This run uses the ASAP7 PDK with modified .lib files. The gates' delay, capacitance and power values were changed, so the results differ from those of the original ASAP7. The other PDK files (.lef, .gds, wire RC) are unchanged.

`config.mk`:
```
export PLATFORM = asap7
export DESIGN_NAME = rw_stage
export DESIGN_NICKNAME = d
export VERILOG_FILES = /design/src/rtl/rw_stage.sv
export SDC_FILE = /design/constraint.sdc
export NUM_CORES = 1
export LEC_CHECK = 0
export BC_NLDM_LIB_FILES = /design/modified/asap7sc7p5t_AO_RVT_FF_nldm_211120.lib /design/modified/asap7sc7p5t_INVBUF_RVT_FF_nldm_220122.lib /design/modified/asap7sc7p5t_OA_RVT_FF_nldm_211120.lib /design/modified/asap7sc7p5t_SIMPLE_RVT_FF_nldm_211120.lib /design/modified/asap7sc7p5t_SEQ_RVT_FF_nldm_220123.lib
export BUFFER_PORTS_ARGS = -buffer_cell BUFx2_ASAP7_75t_R
export CAP_MARGIN = 10
export CORE_UTILIZATION = 45
export CORNER = BC
export CTS_BUF_LIST = BUFx8_ASAP7_75t_R BUFx16f_ASAP7_75t_R
export DETAILED_ROUTE_END_ITERATION = 12
export PLACE_DENSITY = 0.69
export SLEW_MARGIN = 20
export SYNTH_ARGS = -nofsm -noshare
export SYNTH_HDL_FRONTEND = slang
export SYNTH_SLANG_ARGS = --single-unit
```
`constraint.sdc`:
```
# times in ps, capacitances in fF
create_clock -name clk -period 120 [get_ports clk]
set_input_delay 6 -clock clk [delete_from_list [all_inputs] [get_ports clk]]
set_output_delay 6 -clock clk [all_outputs]
set_load 1 [all_outputs]
```
`src/rtl/rw_stage.sv`:
```
// Register-write stage: turns memory-stage results into 16-bit half writes, splitting wide results over two cycles.
// Optional build macro RW_R0_DROP_EN: requests targeting register 0 are consumed without writing.
module rw_stage (
  input  logic        clk,
  input  logic        rst_n,
  input  logic        mw_valid,
  output logic        mw_ready,
  input  logic [4:0]  mw_rd,
  input  logic        mw_wide,
  input  logic        mw_half,
  input  logic [31:0] mw_result,
  output logic        rw_clken,
  output logic        rw_half,
  output logic [4:0]  rw_rd,
  output logic [15:0] rw_result,
  output logic        rw_busy
);

  typedef enum logic [1:0] {
    IDLE = 2'd0,
    ONE  = 2'd1,
    LO   = 2'd2
  } state_t;

`ifdef RW_R0_DROP_EN
  localparam bit R0_DROP = 1'b1;
`else
  localparam bit R0_DROP = 1'b0;
`endif

  state_t      state;
  logic [15:0] hi_data;
  logic [4:0]  hi_rd;
  logic        accept;
  logic        drop;

  // Ready depends on state alone, so no combinational loop through an upstream valid.
  assign mw_ready = (state != LO);
  assign accept   = mw_valid && mw_ready;
  assign drop     = R0_DROP && (mw_rd == 5'd0);

  // NOTE: all state below updates with non-blocking assignments so every
  // register samples the same pre-edge values regardless of statement order.
  always_ff @(posedge clk) begin
    if (!rst_n) begin
      state     <= IDLE;
      rw_clken  <= 1'b0;
      rw_half   <= 1'b0;
      rw_rd     <= 5'd0;
      rw_result <= 16'd0;
      rw_busy   <= 1'b0;
      hi_data   <= 16'd0;
      hi_rd     <= 5'd0;
    end else if (state == LO) begin
      // Second half of a wide write; the request port is closed this cycle.
      state     <= ONE;
      rw_clken  <= 1'b1;
      rw_half   <= 1'b1;
      rw_rd     <= hi_rd;
      rw_result <= hi_data;
      rw_busy   <= 1'b0;
    end else if (accept && drop) begin
      state    <= IDLE;
      rw_clken <= 1'b0;
    end else if (accept && mw_wide) begin
      state     <= LO;
      rw_clken  <= 1'b1;
      rw_half   <= 1'b0;
      rw_rd     <= mw_rd;
      rw_result <= mw_result[15:0];
      rw_busy   <= 1'b1;
      hi_data   <= mw_result[31:16];
      hi_rd     <= mw_rd;
    end else if (accept) begin
      state     <= ONE;
      rw_clken  <= 1'b1;
      rw_half   <= mw_half;
      rw_rd     <= mw_rd;
      rw_result <= mw_result[15:0];
    end else begin
      // Idle cycle: data outputs keep their last values.
      state    <= IDLE;
      rw_clken <= 1'b0;
    end
  end

endmodule

```
`asap7_excerpts/config.mk`:
```
# Some lines of asap7/config.mk
# A value set with ?= is a default, which the design's own settings replace.
export DONT_USE_CELLS          = *x1p*_ASAP7* *xp*_ASAP7*
export DONT_USE_CELLS          += SDF* ICG*
export MIN_ROUTING_LAYER       ?= M2
export MIN_CLK_ROUTING_LAYER   ?= M4
export MAX_ROUTING_LAYER       ?= M7
```
`asap7_excerpts/tech.lef`:
```
# Some lines of asap7/lef/asap7_tech_1x_201209.lef
LAYER M1
  TYPE ROUTING ;
  DIRECTION VERTICAL ;
  PITCH 0.036 ;
  WIDTH 0.018 ;
END M1
LAYER M2
  TYPE ROUTING ;
  DIRECTION HORIZONTAL ;
  WIDTH 0.018 ;
  PITCH 0.045 0.036 ;
END M2
LAYER M3
  TYPE ROUTING ;
  DIRECTION VERTICAL ;
  PITCH 0.036 ;
  WIDTH 0.018 ;
END M3
LAYER M4
  TYPE ROUTING ;
  DIRECTION HORIZONTAL ;
  PITCH 0.048 ;
  WIDTH 0.024 ;
END M4
LAYER M5
  TYPE ROUTING ;
  DIRECTION VERTICAL ;
  PITCH 0.048 ;
  WIDTH 0.024 ;
END M5
LAYER M6
  TYPE ROUTING ;
  DIRECTION HORIZONTAL ;
  PITCH 0.064 ;
  WIDTH 0.032 ;
END M6
LAYER M7
  TYPE ROUTING ;
  DIRECTION VERTICAL ;
  PITCH 0.064 ;
  WIDTH 0.032 ;
  TYPE ROUTING ;
  DIRECTION VERTICAL ;
END M7
# Some lines of asap7/lef/asap7sc7p5t_28_R_1x_220121a.lef
SITE asap7sc7p5t
  CLASS CORE ;
  SIZE 0.054 BY 0.270 ;
END asap7sc7p5t
```
`asap7_excerpts/setRC.tcl`:
```
# Some lines of asap7/setRC.tcl
# Resistance in kohm and capacitance in fF, per um of wire. Final timing uses extracted values instead.
set_layer_rc -layer M2 -resistance 4.62311E-02 -capacitance 1.84542E-01
set_layer_rc -layer M3 -resistance 3.63251E-02 -capacitance 1.53955E-01
set_layer_rc -layer M4 -resistance 2.03083E-02 -capacitance 1.89434E-01
set_layer_rc -layer M5 -resistance 1.93005E-02 -capacitance 1.71593E-01
set_layer_rc -layer M6 -resistance 1.18619E-02 -capacitance 1.76146E-01
set_layer_rc -layer M7 -resistance 1.25311E-02 -capacitance 1.47030E-01
set_wire_rc -signal -resistance 3.23151E-02 -capacitance 1.73323E-01
set_wire_rc -clock -resistance 5.13971E-02 -capacitance 1.44549E-01
```
`asap7_excerpts/modified/cells.lib`:
```
/* modified .lib (not the original values) */
/* Excerpt of the modified library that the flow read. Cells: for some kinds of gate, the type with
   the most instances after synthesis of the first run. Some cells of the worst setup path after
   synthesis of the first run are included. Some of that path's arcs have their delay table, with
   only the index points near the path's slews and loads. Of an arc's conditions, only those that
   set its delay on the path are kept. The other tables are samples, cut to their first index
   points. Units and nominal conditions, the same in each file, are given once. Other cells,
   attributes and tables are omitted. */
/* /design/modified/asap7sc7p5t_AO_RVT_FF_nldm_211120.lib (modified) */
library (asap7sc7p5t_AO_RVT_FF_nldm_211120) {
  delay_model : table_lookup;
  capacitive_load_unit (1,ff);
  leakage_power_unit : "1pW";
  time_unit : "1ps";
  voltage_unit : "1V";
  input_threshold_pct_fall : 50;
  input_threshold_pct_rise : 50;
  nom_voltage : 0.77;
  output_threshold_pct_fall : 50;
  output_threshold_pct_rise : 50;
  slew_lower_threshold_pct_fall : 10;
  slew_lower_threshold_pct_rise : 10;
  slew_upper_threshold_pct_fall : 90;
  slew_upper_threshold_pct_rise : 90;
  lu_table_template (delay_template_7x7_x1) {
    variable_1 : input_net_transition;
    variable_2 : total_output_net_capacitance;
  }
  cell (AO211x2_ASAP7_75t_R) {
    area : 0.23328;
    pin (Y) {
      direction : output;
      function : "(A1 * A2) + (B) + (C)";
      timing () {
        related_pin : "A1";
        timing_sense : positive_unate;
        timing_type : combinational;
        cell_rise (delay_template_7x7_x1) {
          index_1 ("5, 10, 20");
          index_2 ("1.44, 2.88");
          values ( \
            "22.1108, 25.0119", \
            "23.4911, 26.4065", \
            "26.6779, 29.5609" \
          );
        }
      }
    }
    pin (A1) {
      direction : input;
      capacitance : 0.949088;
    }
    pin (A2) {
      direction : input;
      capacitance : 0.89935;
    }
    pin (B) {
      direction : input;
      capacitance : 0.858595;
    }
    pin (C) {
      direction : input;
      capacitance : 0.896862;
    }
  }
  cell (AO21x1_ASAP7_75t_R) {
    area : 0.08748;
    leakage_power () {
      value : 72.1733;
    }
    pin (Y) {
      direction : output;
      function : "(A1 * A2) + (B)";
    }
    pin (A1) {
      direction : input;
      capacitance : 0.589008;
    }
    pin (A2) {
      direction : input;
      capacitance : 0.602464;
    }
    pin (B) {
      direction : input;
      capacitance : 0.60274;
    }
  }
}
/* /design/modified/asap7sc7p5t_INVBUF_RVT_FF_nldm_220122.lib (modified) */
library (asap7sc7p5t_INVBUF_RVT_FF_nldm_211120) {
  lu_table_template (delay_template_7x7_x1) {
    variable_1 : input_net_transition;
    variable_2 : total_output_net_capacitance;
  }
  power_lut_template (power_template_7x7_x1) {
    variable_1 : input_transition_time;
    variable_2 : total_output_net_capacitance;
  }
  cell (BUFx2_ASAP7_75t_R) {
    area : 0.0729;
    leakage_power () {
      value : 49.5778;
    }
    pin (Y) {
      direction : output;
      function : "A";
    }
    pin (A) {
      direction : input;
      capacitance : 0.432782;
    }
  }
  cell (BUFx4f_ASAP7_75t_R) {
    area : 0.11664;
    pin (Y) {
      direction : output;
      function : "A";
      timing () {
        related_pin : "A";
        timing_sense : positive_unate;
        timing_type : combinational;
        cell_rise (delay_template_7x7_x1) {
          index_1 ("5, 10");
          index_2 ("5.76, 11.52, 23.04");
          values ( \
            "11.0065, 14.0698, 19.9351", \
            "12.1282, 15.2141, 21.0759" \
          );
        }
      }
    }
    pin (A) {
      direction : input;
      capacitance : 0.817462;
    }
  }
  cell (BUFx6f_ASAP7_75t_R) {
    area : 0.1458;
    pin (Y) {
      direction : output;
      function : "A";
      timing () {
        related_pin : "A";
        timing_sense : positive_unate;
        timing_type : combinational;
        cell_fall (delay_template_7x7_x1) {
          index_1 ("10, 20");
          index_2 ("2.88, 5.76");
          values ( \
            "10.0238, 11.2381", \
            "12.3304, 13.5635" \
          );
        }
      }
    }
    pin (A) {
      direction : input;
      capacitance : 0.99987;
    }
  }
  cell (INVx1_ASAP7_75t_R) {
    area : 0.04374;
    leakage_power () {
      value : 21.2005;
    }
    pin (Y) {
      direction : output;
      function : "!A";
      internal_power () {
        related_pin : "A";
        rise_power (power_template_7x7_x1) {
          index_1 ("5, 10");
          index_2 ("0.72, 1.44, 2.88");
          values ( \
            "0.179531, 0.1849, 0.189306", \
            "0.172858, 0.176089, 0.17936" \
          );
        }
      }
    }
    pin (A) {
      direction : input;
      capacitance : 0.711065;
    }
  }
  cell (INVx3_ASAP7_75t_R) {
    area : 0.0729;
    pin (Y) {
      direction : output;
      function : "!A";
      timing () {
        related_pin : "A";
        timing_sense : negative_unate;
        timing_type : combinational;
        cell_rise (delay_template_7x7_x1) {
          index_1 ("5, 10");
          index_2 ("1.44, 2.88, 5.76");
          values ( \
            "3.16406, 4.12528, 6.01441", \
            "4.0324, 5.28805, 7.26595" \
          );
        }
      }
    }
    pin (A) {
      direction : input;
      capacitance : 2.03783;
    }
  }
}
/* /design/modified/asap7sc7p5t_OA_RVT_FF_nldm_211120.lib (modified) */
library (asap7sc7p5t_OA_RVT_FF_nldm_211120) {
  lu_table_template (delay_template_7x7_x1) {
    variable_1 : input_net_transition;
    variable_2 : total_output_net_capacitance;
  }
  power_lut_template (power_template_7x7_x1) {
    variable_1 : input_transition_time;
    variable_2 : total_output_net_capacitance;
  }
  cell (OA211x2_ASAP7_75t_R) {
    area : 0.11664;
    leakage_power () {
      value : 57.1324;
    }
    pin (Y) {
      direction : output;
      function : "(A1 * B * C) + (A2 * B * C)";
      timing () {
        related_pin : "B";
        timing_sense : positive_unate;
        timing_type : combinational;
        when : "(A1 * !A2 * C)";
        cell_rise (delay_template_7x7_x1) {
          index_1 ("5, 10, 20");
          index_2 ("1.44, 2.88");
          values ( \
            "16.7877, 19.2016", \
            "17.6439, 20.0571", \
            "19.4374, 21.851" \
          );
        }
      }
      internal_power () {
        related_pin : "C";
        when : "(!A1 * A2 * B)";
        rise_power (power_template_7x7_x1) {
          index_1 ("5, 10, 20");
          index_2 ("1.44, 2.88, 5.76");
          values ( \
            "0.261221, 0.26805, 0.27856", \
            "0.258798, 0.265396, 0.275997", \
            "0.255792, 0.261365, 0.264616" \
          );
        }
      }
    }
    pin (A1) {
      direction : input;
      capacitance : 0.573636;
    }
    pin (A2) {
      direction : input;
      capacitance : 0.604644;
    }
    pin (B) {
      direction : input;
      capacitance : 0.463238;
    }
    pin (C) {
      direction : input;
      capacitance : 0.474097;
    }
  }
}
/* /design/modified/asap7sc7p5t_SIMPLE_RVT_FF_nldm_211120.lib (modified) */
library (asap7sc7p5t_SIMPLE_RVT_FF_nldm_250407) {
  lu_table_template (delay_template_7x7) {
    variable_1 : input_net_transition;
    variable_2 : total_output_net_capacitance;
  }
  cell (AND2x2_ASAP7_75t_R) {
    area : 0.08748;
    cell_leakage_power : 62.1449;
    leakage_power () {
      value : 62.1449;
    }
    pin (Y) {
      direction : output;
      function : "(A * B)";
      timing () {
        related_pin : "A";
        timing_sense : positive_unate;
        timing_type : combinational;
        cell_rise (delay_template_7x7) {
          index_1 ("5, 10, 20");
          index_2 ("1.44, 2.88, 5.76");
          values ( \
            "13.0472, 15.2813, 19.1351", \
            "13.9181, 16.15, 19.9987", \
            "15.4723, 17.7161, 21.5762" \
          );
        }
      }
    }
    pin (A) {
      direction : input;
      capacitance : 0.531595;
    }
    pin (B) {
      direction : input;
      capacitance : 0.54239;
    }
  }
  cell (NAND2x1_ASAP7_75t_R) {
    area : 0.08748;
    cell_leakage_power : 30.6696;
    leakage_power () {
      value : 30.6696;
    }
    pin (Y) {
      direction : output;
      function : "(!A) + (!B)";
      timing () {
        related_pin : "A";
        timing_sense : negative_unate;
        timing_type : combinational;
        cell_rise (delay_template_7x7) {
          index_1 ("5, 10");
          index_2 ("0.72, 1.44, 2.88");
          values ( \
            "7.44474, 9.36691, 13.1033", \
            "9.01822, 10.9519, 14.7137" \
          );
        }
      }
    }
    pin (A) {
      direction : input;
      capacitance : 1.07898;
    }
    pin (B) {
      direction : input;
      capacitance : 1.08055;
    }
  }
  cell (NOR2x1_ASAP7_75t_R) {
    area : 0.08748;
    cell_leakage_power : 32.5698;
    leakage_power () {
      value : 32.5698;
    }
    pin (Y) {
      direction : output;
      function : "(!A * !B)";
      timing () {
        related_pin : "A";
        timing_sense : negative_unate;
        timing_type : combinational;
        cell_rise (delay_template_7x7) {
          index_1 ("5, 10, 20");
          index_2 ("0.72, 1.44");
          values ( \
            "5.07968, 6.49394", \
            "5.9921, 7.4515", \
            "7.16759, 8.9076" \
          );
        }
      }
    }
    pin (A) {
      direction : input;
      capacitance : 0.893341;
    }
    pin (B) {
      direction : input;
      capacitance : 0.905436;
    }
  }
  cell (OR3x1_ASAP7_75t_R) {
    area : 0.08748;
    cell_leakage_power : 34.9472;
    leakage_power () {
      value : 34.9472;
    }
    pin (Y) {
      direction : output;
      function : "(A) + (B) + (C)";
      timing () {
        related_pin : "A";
        timing_sense : positive_unate;
        timing_type : combinational;
        cell_rise (delay_template_7x7) {
          index_1 ("5, 10");
          index_2 ("0.72, 1.44");
          values ( \
            "11.7829, 14.238", \
            "13.4428, 15.901" \
          );
        }
      }
    }
    pin (A) {
      direction : input;
      capacitance : 0.490271;
    }
    pin (B) {
      direction : input;
      capacitance : 0.45989;
    }
    pin (C) {
      direction : input;
      capacitance : 0.484701;
    }
  }
}
/* /design/modified/asap7sc7p5t_SEQ_RVT_FF_nldm_220123.lib (modified) */
library (asap7sc7p5t_SEQ_RVT_FF_nldm_220123) {
  lu_table_template (delay_template_7x7) {
    variable_1 : input_net_transition;
    variable_2 : total_output_net_capacitance;
  }
  power_lut_template (passive_power_template_7x1) {
    variable_1 : input_transition_time;
  }
  cell (DFFHQNx1_ASAP7_75t_R) {
    area : 0.2916;
    leakage_power () {
      value : 106.996;
    }
    pin (QN) {
      direction : output;
      function : "IQN";
      timing () {
        related_pin : "CLK";
        timing_sense : non_unate;
        timing_type : rising_edge;
        cell_fall (delay_template_7x7) {
          index_1 ("5, 10");
          index_2 ("0.72, 1.44");
          values ( \
            "30.2877, 33.6417", \
            "31.7212, 35.0781" \
          );
        }
      }
    }
    pin (CLK) {
      direction : input;
      capacitance : 0.469809;
      internal_power () {
        when : "(!D * !QN)";
        fall_power (passive_power_template_7x1) {
          index_1 ("5, 10, 20");
          values ( \
            "0.781034, 0.774729, 0.769118" \
          );
        }
      }
    }
    pin (D) {
      direction : input;
      capacitance : 0.559215;
    }
    ff (IQN,IQNN) {
      clocked_on : "CLK";
      next_state : "!D";
    }
  }
}
```
# results with the modified .lib
[Word-level counts from Yosys, hierarchy flattened]
Cells that the tools add are included.
Word-level totals
  register bits after elaboration: 47
  bits of input ports: 42
Operators by class
  equality and inequality tests: 2
  muxes and demuxes: 15
  bitwise gates (word level): 2
  reduce and logical (&&, ||, !) cells: 5
Operator list (number)
  $mux W16: 3
  $mux W5: 3
  $mux W1: 8
  $reduce_bool A3 Y1: 1
  $eq A2 B2 Y1 const B: 1
  $logic_and A1 B1 Y1: 2
  $mux W2: 1
  $ne A2 B2 Y1 const B: 1
  $not A1 Y1: 2
  $reduce_and A2 Y1: 1
  $reduce_or A2 Y1: 1

[Logic depth before layout (Yosys ltp)]
Gate-level depths: netlist of the first run.
  depth after elaboration: 5
  mapped depth: 5
  depth with buffers taken out: 3

[Worst setup path after synthesis of the first run]
OpenSTA, ideal clock, no wires.
  path kind: register -> register
  start: register state[1]
  end: register hi_data[12]
  setup time: 14.1 ps
  arrival: 98.4 ps
  path slack: 7.5 ps
  stages on the path, launching flop included: 6
  period minus slack after synthesis: 112.5 ps
  cell sequence: DFFHQNx1 -> BUFx6f -> INVx3 -> BUFx4f -> AO211x2 -> OA211x2
On the way
  cells in the longest elaborated chain, start to end: 4
  elaborated cells between the ends (all ways): 6
  those cells by class: 2 x eq/ne; 1 x bitwise; 3 x reduce/logical
Ends and longest elaborated chain
  from (decl): line 31  | state_t state;
  from (signal assigned): line 46  | state <= IDLE;
  from (signal assigned): line 56  | state <= ONE;
  from (signal assigned): line 63  | state <= IDLE;
  $ne A2 B2 Y1: line 38  | assign mw_ready = (state != LO);
  $logic_and A1 B1 Y1: line 39  | assign accept = mw_valid && mw_ready;
  $logic_and A1 B1 Y1: line 65  | end else if (accept && mw_wide) begin
  $reduce_and A2 Y1 (no source line) *
  to (signal assigned): line 72  | hi_data <= mw_result[31:16];
  to (decl): line 32  | logic [15:0] hi_data;
Every way passes the cells marked *; elsewhere a longest branch is shown, timed or not.
A chain may end at the register's enable or synchronous reset.

[Final worst setup path of the first run]
  start: register state[1]
  end: register rw_result[2]
On the way
  cells in the longest elaborated chain, start to end: 5
  elaborated cells between the ends (all ways): 7
  those cells by class: 2 x eq/ne; 2 x mux; 3 x reduce/logical
Ends and longest elaborated chain
  $ne A2 B2 Y1: line 38
  $logic_and A1 B1 Y1: line 39
  $logic_and A1 B1 Y1: line 65
  $mux W16: line 65
  $mux W16: line 54  | end else if (state == LO) begin
  to (signal assigned): line 60  | rw_result <= hi_data;
  to (signal assigned): line 70  | rw_result <= mw_result[15:0];
  to (signal assigned): line 79  | rw_result <= mw_result[15:0];
  to (decl): line 15  | output logic [15:0] rw_result,
Parallel ways exist; a longest one is shown, timed or not.

[The excerpt's cells in the synthesized netlist of the first run]
Instances and area
  DFFHQNx1: number 47, area 13.705 um2
  INVx1: number 47, area 2.056 um2
  OA211x2: number 42, area 4.899 um2
  AO21x1: number 22, area 1.925 um2
  AO211x2: number 21, area 4.899 um2
  NOR2x1: number 21, area 1.837 um2
  OR3x1: number 20, area 1.750 um2
  BUFx2: number 10, area 0.729 um2
  BUFx6f: number 8, area 1.166 um2
  BUFx4f: number 3, area 0.350 um2
  AND2x2: number 3, area 0.262 um2
  NAND2x1: number 1, area 0.087 um2
  INVx3: number 1, area 0.073 um2
  other types (7): number 15, area 1.662 um2
  all cells: number 261, area 35.400 um2

[Slew, load and delay along the worst setup path after synthesis of the first run]
OpenSTA, ideal clock, no wires.
Launch
  path kind: register -> register
  launch clock arrival: 0.0 ps
Arc by arc
  DFFHQNx1: timing arc CLK to QN, edges rise to fall, input transition 0.0 ps, fanout 1, load 1.00 fF, cell delay 30.1 ps, output arrival 30.1 ps
  BUFx6f: timing arc A to Y, edges fall to fall, input transition 13.7 ps, fanout 7, load 5.00 fF, cell delay 11.8 ps, output arrival 41.9 ps
  INVx3: timing arc A to Y, edges fall to rise, input transition 5.8 ps, fanout 5, load 4.22 fF, cell delay 5.2 ps, output arrival 47.1 ps
  BUFx4f: timing arc A to Y, edges rise to rise, input transition 7.4 ps, fanout 10, load 8.99 fF, cell delay 13.3 ps, output arrival 60.4 ps
  AO211x2: timing arc A1 to Y, edges rise to rise, input transition 12.4 ps, fanout 1, load 0.46 fF, cell delay 22.3 ps, output arrival 82.7 ps
  OA211x2: timing arc B to Y, edges rise to rise, input transition 7.2 ps, fanout 1, load 0.56 fF, cell delay 15.7 ps, output arrival 98.4 ps
End of the path
  arrival: 98.4 ps
  required time: 105.9 ps
  path slack: 7.5 ps

# results with the modified .lib
==> PnR_summary.wiki, run 1 <==
{| class="wikitable"
! Metric !! Value
|-
| Insertion delay of the later-clocked pin in the worst-skew pair || 27 ps
|-
| Clock slew seen by the registers of the worst setup and hold paths || 10 ps
|-
| Initial Util || 46.5%
|-
| Placer congestion estimate || 0.511
|-
| Largest fanout on the critical path || 22
|-
| Post-DP HPWL || 474 µm
|-
| Worst path max stage delay || 43 ps
|-
| Biggest area contributors in the synthesized netlist || DFFHQNx1_ASAP7_75t_R (39%), AO211x2_ASAP7_75t_R (14%), OA211x2_ASAP7_75t_R (14%)
|-
| Total global-route track usage || 6.61%
|-
| DIE AREA || 118 µm²
|-
| Clock Path Buffers || 2
|-
| Post-layout min period || 119 ps
|-
| Worst Path Buf+Inv || 2
|-
| Sequential cell area in the final layout || 13.7 µm²
|-
| Worst voltage drop across the vdd grid || 0.0105 V
|-
| Clock root buffer master || BUFx8_ASAP7_75t_R
|-
| Area used by multi-input combinational logic || 16.7 µm²
|-
| Pin count of the biggest net entering global routing || 45
|-
| Global-route wire length before repair || 1.02 mm
|-
| Non-Filler Instances || 390
|-
| Largest area contributor in the netlist || DFFHQNx1_ASAP7_75t_R
|-
| Detailed Route WL || 643 µm
|-
| Filler cell count in the final layout || 427
|-
| Synthesized instance count || 261
|-
| Max Slew Vio Count || 0
|-
| Setup-failing EPs final || 0
|-
| Count of unique library cells instantiated by Yosys || 20
|-
| Transition at the pin with the smallest max-transition slack || 68.6 ps
|-
| Setup crit end kind || flip-flop
|-
| Arrival time of the worst setup path || 141 ps
|-
| Core Box Area || 76.0 µm²
|-
| Slew headroom || 78.6%
|-
| Horizontal die dimension || 10.9 µm
|-
| DRC violations left || 0
|-
| Setup CP Type || reg -> reg
|-
| TritonCTS clock tree || done
|-
| Count of synthesis-stage warnings from yosys || 1
|-
| Vias per Instance || 6.09
|-
| I/O pin count || 67
|-
| Detailed-route wire length per cell || 1.65 µm
|-
| Max stage delay cell, worst path || DFFHQNx2_ASAP7_75t_R
|-
| Dominant delay contributor by cell family on the critical path || flip-flops
|-
| Ratio of cells with drive above 1 in the final layout || 50.9%
|-
| Prevailing post-synth register cell || DFFHQNx1_ASAP7_75t_R
|-
| Number of synthesized register bits || 47
|-
| Antenna Cells || 0
|-
| Mapped cell area || 35.4 µm²
|-
| Clock Sinks || 47
|-
| Outcome || complete, no violations
|-
| Achievable Freq || 8.44 GHz
|-
| Type of the worst min-delay path || in -> reg
|-
| Vias in the first global route || 2232
|-
| Static Leakage || 16.3 nW
|-
| Setup repair after global routing missed its margin || true
|-
| Number of violations of the max-capacitance limit || 0
|-
| IO buf count || 66
|-
| Gr ovfl total || 0
|-
| Share of the cycle needed by the critical path after routing || 98.8%
|-
| Routed via count || 2377
|-
| Share of Yosys cell area claimed by the top area cell type || 38.7%
|-
| Clock tree skew after final layout || 1.80 ps
|-
| Die height || 10.9 µm
|-
| CTS buffer count || 5
|-
| Reg-to-reg setup timing slack || 1 ps
|-
| Number of hold-slack violations in the final timing report || 0
|-
| Sequential area share after synthesis || 38.7%
|-
| Post-route antenna net violation count || 0
|-
| Pwr per Cell Area || 38700 nW/µm²
|-
| Sum Neg Setup Slack || 0 ps
|-
| Ordered cell list for the critical path || BUFx6f, BUFx12f, OR3x1, OA211x2
|-
| Initial DRT Pass Iterations || 2
|-
| Nets || 367
|-
| Synthesized area divided by synthesized cell count || 0.136 µm²
|-
| Synth-to-layout area growth || 20.7%
|-
| CTS H-tree depth || 2
|-
| Number of placed instances with taps included || 378
|-
| Number of rows in the core area || 32
|-
| Syn nets || 303
|-
| Nature of the critical path startpoint || flip-flop
|-
| Required @ worst endpoint || 142 ps
|-
| Core occupancy in the finished layout || 56.2%
|-
| FFs w/ async S/R, synth || 0%
|-
| Post-synth top cells || DFFHQNx1_ASAP7_75t_R (47), INVx1_ASAP7_75t_R (47), OA211x2_ASAP7_75t_R (42)
|-
| DRT iter0 DRCs || 42
|}
## metrics by stage
step | cell area (µm²) | total power, mW | setup WS (ps) | hold slack (ps)
after floorplan | 35.4 | 0.947 | 7.49 | 18.7
after global placement | 40.7 | 1.03 | 2.15 | 26.8
after detailed placement | 40.7 | 1.03 | 1.60 | 26.6
after CTS | 42.3 | 1.66 | 0.261 | 0.0851
after global routing | 42.7 | 1.69 | -0.730 | 5.34
final | 42.7 | 1.65 | 1.50 | 6.05
## registers in the layout (all words and copies together) (netlist names)
register / cells
rw_busy: 1
rw_rd: 5
state: 2
hi_data: 16
hi_rd: 5
rw_half: 1
rw_result: 16
rw_clken: 1
## where the power goes
group	leakage (nW)	internal, mW	switching, mW
Clock	0.629	0.457	0.173
Sequential	5.43	0.690	0.0197
Combinational	10.3	0.200	0.113
## tightest hold or removal path: stages
cell and delay, ps:
BUFx2_ASAP7_75t_R 9, INVx1_ASAP7_75t_R 4, AND3x1_ASAP7_75t_R 10, OA21x2_ASAP7_75t_R 13
## worst paths after layout
kind | startpoint | depth (start not counted) | endpoint
min reg2reg | hi_data[4] | 2 | hi_data[4]
max | state[1] | 4 | rw_result[2]
min | mw_wide | 4 | rw_half
max reg2reg | state[1] | 4 | rw_result[2]
## area by class of cell
| type | count | share of cell area [%] |
|---|---|---|
| Sequential cell | 47 | 32.1 |
| Inverter | 49 | 5.22 |
| Clock inverter | 1 | 0.136 |
| Tap cell | 64 | 4.37 |
| Multi-Input combinational cell | 139 | 39.0 |
| Timing Repair Buffer | 83 | 16.3 |
| Clock buffer | 7 | 2.87 |
## kinds of logic (layout without fill, tap and decap cells)
group | Yosys count | after routing | share of synthesized area [%]
compound gates | 92 | 92 | 35.3
buf+inv | 75 | 140 | 14.4
flops | 47 | 47 | 38.7
simple gates | 47 | 47 | 11.7
## what timing repair did
action	CTS	global route
hold buffers	1	1
hold endpoints to repair	2	1
pin swaps	0	1
resized for setup	3	5
setup endpoints to repair	1	22
setup buffers	2	1
## placed cells by master, fill, tap and decap left out, drive strengths merged
master / instances
BUF: 90
OR3: 20
AND4: 1
DFFHQN: 47
OA21: 6
INV: 50
AND3: 1
OA211: 42
AO211: 21
OAI22: 1
NOR2: 21
AO21: 22
AND2: 3
NAND2: 1
## routing by layer
layer	track usage [%]	share of wire [%]	wire (µm)	vias to the layer above
M1	-	-	-	1014
M7	0	0	0	-
M3	10.8	41	265	129
M5	3.02	5.8	37	0
M6	0	0	0	0
M2	16.4	45	287	1196
M4	2.51	8.2	53	38
Note: power is estimated with default switching activity, not from simulation.
==> run 2: changes to the inputs <==
- ABC_AREA: default -> 1
- PLACE_DENSITY: 0.69 -> 0.67
# results with the modified .lib
==> PnR_summary.wiki, run 2 <==
{| class="wikitable"
! Metric !! Value
|-
| Horizontal die dimension || 12.0 µm
|-
| Number of synthesized register bits || 47
|-
| Core Box Area || 97.1 µm²
|-
| Post-route antenna net violation count || 0
|-
| Die height || 12.0 µm
|-
| Largest fanout on the critical path || 23
|-
| Achievable Freq || 8.64 GHz
|-
| Clock root buffer master || BUFx8_ASAP7_75t_R
|-
| Sum Neg Setup Slack || 0 ps
|-
| Syn nets || 360
|-
| Hold depth || 5
|-
| Top Registers || hi_data x16, rw_result x16
|-
| Slew headroom || 87.7%
|-
| Share of the cycle needed by the critical path after routing || 96.5%
|-
| Filler cell count in the final layout || 523
|-
| Detailed-route wire length per cell || 1.44 µm
|-
| Max Slew Vio Count || 0
|-
| Number of violations of the max-capacitance limit || 0
|-
| Setup repair after global routing missed its margin || false
|-
| Synthesized instance count || 318
|-
| Prevailing post-synth register cell || DFFHQNx1_ASAP7_75t_R
|-
| Nets || 489
|-
| CTS buffer count || 5
|-
| Setup-failing EPs final || 0
|-
| Synth-to-layout area growth || 26.4%
|-
| Gr ovfl total || 0
|-
| Count of synthesis-stage warnings from yosys || 1
|-
| Post-synth top cells || NOR2x1_ASAP7_75t_R (71), INVx1_ASAP7_75t_R (65), NOR3x1_ASAP7_75t_R (63)
|-
| Post-CTS repair timing setup buffer count || 0
|-
| Most common cell after layout, fill and taps aside || BUFx2_ASAP7_75t_R
|-
| Library cell with the highest instance count after synthesis || NOR2x1_ASAP7_75t_R
|-
| Static Leakage || 19.8 nW
|-
| Pin count of the biggest net entering global routing || 24
|-
| Total global-route track usage || 6.74%
|-
| Placer congestion estimate || 0.514
|-
| Antenna Cells || 0
|-
| Required @ worst endpoint || 114 ps
|-
| Non-Filler Instances || 520
|-
| Type of the worst min-delay path || in -> reg
|-
| Clock Path Buffers || 2
|-
| Ratio of cells with drive above 1 in the final layout || 44.0%
|-
| Mapped cell area || 45.2 µm²
|-
| TritonCTS clock tree || done
|-
| Pwr per Cell Area || 31400 nW/µm²
|-
| Number of rows in the core area || 36
|-
| Outcome || complete, no violations
|-
| Arrival time of the worst setup path || 110 ps
|-
| FFs w/ async S/R, synth || 0%
|-
| Count of unique library cells instantiated by Yosys || 20
|-
| Initial Util || 46.6%
|-
| Global-route wire length before repair || 1.28 mm
|-
| Routed via count || 2688
|-
| Share of Yosys cell area claimed by the top area cell type || 30.3%
|-
| Initial DRT Pass Iterations || 3
|-
| Transition at the pin with the smallest max-transition slack || 39.2 ps
|-
| Clock tree skew after final layout || 1.51 ps
|-
| Biggest area contributors in the synthesized netlist || DFFHQNx1_ASAP7_75t_R (30%), NOR3x1_ASAP7_75t_R (22%), NOR2x1_ASAP7_75t_R (14%)
|-
| CTS H-tree depth || 2
|-
| Largest area contributor in the netlist || DFFHQNx1_ASAP7_75t_R
|-
| IO buf count || 66
|-
| Sequential area share after synthesis || 30.3%
|-
| DIE AREA || 145 µm²
|-
| Vias per Instance || 5.17
|-
| DRC violations left || 0
|-
| Clock slew seen by the registers of the worst setup and hold paths || 11 ps
|-
| Cell count of the worst reg-to-reg path || 7
|-
| I/O pin count || 67
|-
| Nature of the critical path startpoint || flip-flop
|-
| Synthesized area divided by synthesized cell count || 0.142 µm²
|-
| Setup crit end kind || primary output
|-
| Detailed Route WL || 747 µm
|-
| Post-layout min period || 116 ps
|-
| DRT iter0 DRCs || 65
|-
| Post-DP HPWL || 549 µm
|-
| Most frequent cells in the layout || BUFx2_ASAP7_75t_R (128), NOR2x1_ASAP7_75t_R (71), INVx1_ASAP7_75t_R (66), NOR3x1_ASAP7_75t_R (63), DFFHQNx1_ASAP7_75t_R (47)
|-
| Vias in the first global route || 2886
|-
| Number of placed instances with taps included || 450
|-
| Number of hold-slack violations in the final timing report || 0
|-
| Setup CP Type || reg -> out
|-
| Clock Sinks || 47
|-
| Worst voltage drop across the vdd grid || 0.00953 V
|-
| Insertion delay of the later-clocked pin in the worst-skew pair || 27 ps
|}
run 2: cell count changes after synthesis, sizes merged, moves of 21 or more:
cell | previous run | this run
OA211 | 42 | 0
NOR2 | 21 | 92
AO211 | 21 | 0
NOR3 | 0 | 82
AO21 | 22 | 0
run 2: final cells by class:
cell class                 count  area (µm²)  area share, %
multi-input combinational    182        25.8           45.1
sequential                    47        13.7           24.0
inverter                      69        3.13           5.48
clock inverter                 2       0.102          0.178
tap                           72        2.10           3.67
clock buffer                   6        1.20           2.09
timing repair buffer         142        11.1           19.5
run 2: kinds of logic after synthesis:
group | count (synthesis) | synth area share, %
simple gates | 178 | 56.0
compound gates | 4 | 1.10
buf+inv | 89 | 12.6
flops | 47 | 30.3
run 2: routing by layer:
metal  vias up  wire length, µm  track usage [%]
M2        1352              312             15.0
M7           -                0                0
M3         103              343             12.7
M5           0               45             3.48
M1        1190                -                -
M6           0                0                0
M4          43               45             1.98
run 2: critical path, cell delays in order, from the launching register on:
cell,delay (ps)
DFFHQNx1_ASAP7_75t_R,37
NOR2x2_ASAP7_75t_R,14
INVx5_ASAP7_75t_R,15
BUFx2_ASAP7_75t_R,14
run 2: worst paths after layout:
path	startpoint	end	slack (ps)
min reg2reg	rw_half	rw_half	41
min	mw_result[18]	hi_data[2]	3
max reg2reg	state[0]	hi_data[6]	10
max	state[1]	mw_ready	4
run 2: report_power, final:
group / switching (mW) / internal, mW / leakage (nW) / total, mW
clock network: 0.190 / 0.461 / 0.652 / 0.651
registers: 0.0262 / 0.685 / 5.41 / 0.712
logic: 0.187 / 0.248 / 13.7 / 0.435
total: 0.403 / 1.39 / 19.8 / 1.80
run 2: metrics by stage:
stage | area [µm²] | power, mW | hold slack (ps) | worst slack (ps) | util (%)
after floorplan | 45.2 | 1.00 | 5.18 | 13.0 | -
after global routing | 57.2 | 1.84 | 1.80 | 0.626 | 58.9
after CTS | 57.2 | 1.81 | 2.54 | 1.99 | 58.9
final | 57.2 | 1.80 | 2.82 | 4.24 | 58.9
after global placement | 51.4 | 1.10 | 15.5 | 9.26 | 52.9
after detailed placement | 51.4 | 1.10 | 15.6 | 8.04 | 52.9
run 2: timing repair:
item	4_1_cts	5_1_grt
hold endpoints to repair	45	0
resized for setup	0	1
setup endpoints to repair	0	1
hold buffers	62	0
==> run 3: changes to the inputs <==
- CELL_PAD_IN_SITES_DETAIL_PLACEMENT: default -> 0
- CELL_PAD_IN_SITES_GLOBAL_PLACEMENT: default -> 1
- CTS_CLUSTER_SIZE: default -> 10
- PLACE_DENSITY: 0.67 -> 0.81
# results with the modified .lib
==> PnR_summary.wiki, run 3 (synthesis results as in run 2) <==
{| class="wikitable"
! Metric !! Value
|-
| DIE AREA || 145 µm²
|-
| I/O pin count || 67
|-
| Arrival time of the worst setup path || 112 ps
|-
| Clock root buffer master || BUFx8_ASAP7_75t_R
|-
| Reg2reg start || state[1]
|-
| Transition at the pin with the smallest max-transition slack || 79.1 ps
|-
| Setup crit end kind || primary output
|-
| Hold depth || 5
|-
| Top Registers || hi_data x16, rw_result x16
|-
| Largest fanout on the critical path || 23
|-
| Synth-to-layout area growth || 27.4%
|-
| Cell count of the worst reg-to-reg path || 7
|-
| Vias per Instance || 5.29
|-
| Share of the cycle needed by the critical path after routing || 98.0%
|-
| Number of violations of the max-capacitance limit || 0
|-
| Routed via count || 2773
|-
| Detailed Route WL || 738 µm
|-
| Sum of routed wire segments on M2 || 320 µm
|-
| Uppermost metal layer occupied by signal nets || M5
|-
| Amount of wire on M3 after detailed routing || 327 µm
|-
| Core Box Area || 97.1 µm²
|-
| Final worst slack || 2.36 ps
|-
| Post-route antenna net violation count || 0
|-
| Outcome || complete, no violations
|-
| Crit Reg-Reg Endpoint || rw_result[0]
|-
| CTS buffer count || 5
|-
| Max Slew Vio Count || 0
|-
| Clock tree skew after final layout || 1.13 ps
|-
| Gr ovfl total || 0
|-
| Worst setup slack after placement || 5.83 ps
|-
| Sum Neg Setup Slack || 0 ps
|-
| Setup CP Type || reg -> out
|-
| Horizontal die dimension || 12.0 µm
|-
| Setup-failing EPs final || 0
|-
| Placer congestion estimate || 0.505
|-
| Worst path max stage delay || 37 ps
|-
| Worst voltage drop across the vdd grid || 0.0128 V
|-
| TritonCTS clock tree || done
|-
| Static Leakage || 20.3 nW
|-
| Ordered cell list for the critical path || NOR2x2, BUFx12f, INVx11, BUFx2
|-
| Filler cell count in the final layout || 499
|-
| Antenna Cells || 0
|-
| Die height || 12.0 µm
|-
| Pwr per Cell Area || 29100 nW/µm²
|-
| Number of hold-slack violations in the final timing report || 0
|-
| Clock slew seen by the registers of the worst setup and hold paths || 10 ps
|-
| M4 routed wirelength || 52 µm
|-
| Total global-route track usage || 6.57%
|-
| Number of rows in the core area || 36
|-
| Insertion delay of the later-clocked pin in the worst-skew pair || 27 ps
|-
| Slew headroom || 75.3%
|-
| Nets || 493
|-
| Nature of the critical path startpoint || flip-flop
|-
| DRT iter0 DRCs || 61
|-
| DRC violations left || 0
|-
| Achievable Freq || 8.50 GHz
|-
| Most common cell after layout, fill and taps aside || BUFx2_ASAP7_75t_R
|-
| Clock Sinks || 47
|-
| Detailed-route wire length per cell || 1.41 µm
|-
| Vias in the first global route || 2857
|-
| Initial Util || 46.6%
|-
| Required @ worst endpoint || 114 ps
|-
| Type of the worst min-delay path || in -> reg
|-
| Ratio of cells with drive above 1 in the final layout || 44.7%
|-
| IO buf count || 66
|-
| Pin count of the biggest net entering global routing || 34
|-
| Most frequent cells in the layout || BUFx2_ASAP7_75t_R (126), NOR2x1_ASAP7_75t_R (71), INVx1_ASAP7_75t_R (65), NOR3x1_ASAP7_75t_R (63), DFFHQNx1_ASAP7_75t_R (47)
|-
| Global-route wire length before repair || 1.27 mm
|-
| Initial DRT Pass Iterations || 3
|-
| Core occupancy in the finished layout || 59.4%
|-
| Worst Hold Path EP || rw_result[0]
|-
| Reg-to-reg setup timing slack || 7 ps
|-
| Max stage delay cell, worst path || DFFHQNx1_ASAP7_75t_R
|-
| Hold wc startpoint || mw_result[0]
|-
| CTS H-tree depth || 2
|-
| Clock Path Buffers || 2
|-
| Post-DP HPWL || 529 µm
|-
| Post-layout min period || 118 ps
|}
run 3: changes by cell type in the layout (fill, tap and decap cells not counted), sizes merged:
cell and change:
INV +1, BUF +3
run 3: area by class of cell:
type | instances | area [µm²] | area share [%]
Multi-Input combinational cell | 182 | 25.8 | 44.8
Sequential cell | 47 | 13.7 | 23.8
Timing Repair Buffer | 146 | 11.8 | 20.4
Inverter | 69 | 3.22 | 5.59
Tap cell | 72 | 2.10 | 3.64
Clock buffer | 5 | 0.875 | 1.52
Clock inverter | 3 | 0.175 | 0.303
run 3: worst max-delay path by stage:
stage	end	depth (start not counted)	startpoint	slack, ps
after floorplan	rw_result[10]	8	state[0]	13
after global placement	rw_result[3]	7	state[0]	7
after global routing	mw_ready	5	state[0]	-0.7
after detailed placement	rw_result[12]	7	state[0]	6
final	mw_ready	4	state[1]	2
after CTS	mw_ready	5	state[0]	1
run 3: per-stage QoR:
step	power, mW	cells	area [µm²]	hold WS, ps
2_1_floorplan	1.00	318	45.2	5.18
3_3_place_gp	1.10	452	51.5	15.4
3_5_place_dp	1.10	452	51.5	15.7
4_1_cts	1.68	520	57.3	0.628
5_1_grt	1.72	524	57.6	1.69
6_report	1.68	524	57.6	0.682
run 3: per-layer routing:
layer / GRT usage, % / vias to the layer above
M1: - / 1199
M2: 15.7 / 1439
M3: 11.7 / 97
M4: 2.28 / 38
M5: 2.64 / 0
M6: 0 / 0
M7: 0 / -
run 3: critical path: cells and delay by family (launching register included):
kind	cells	cell delay, ps
buffers and inverters	3	30
DFF	1	37
and+or+nand+nor	1	11
run 3: timing repair:
item | CTS | global route
endpoints found under the hold margin | 40 | 0
gates resized for setup | 4 | 3
gates cloned | 0 | 0
setup buffers | 0 | 4
hold buffers | 60 | 0
endpoints found under the setup margin | 1 | 1
run 3: power by group:
part	leakage (nW)	internal [mW]	switching, mW	total (mW)
Sequential	5.41	0.685	0.0271	0.712
Combinational	14.4	0.257	0.188	0.445
Clock	0.497	0.336	0.185	0.522
Total	20.3	1.28	0.401	1.68
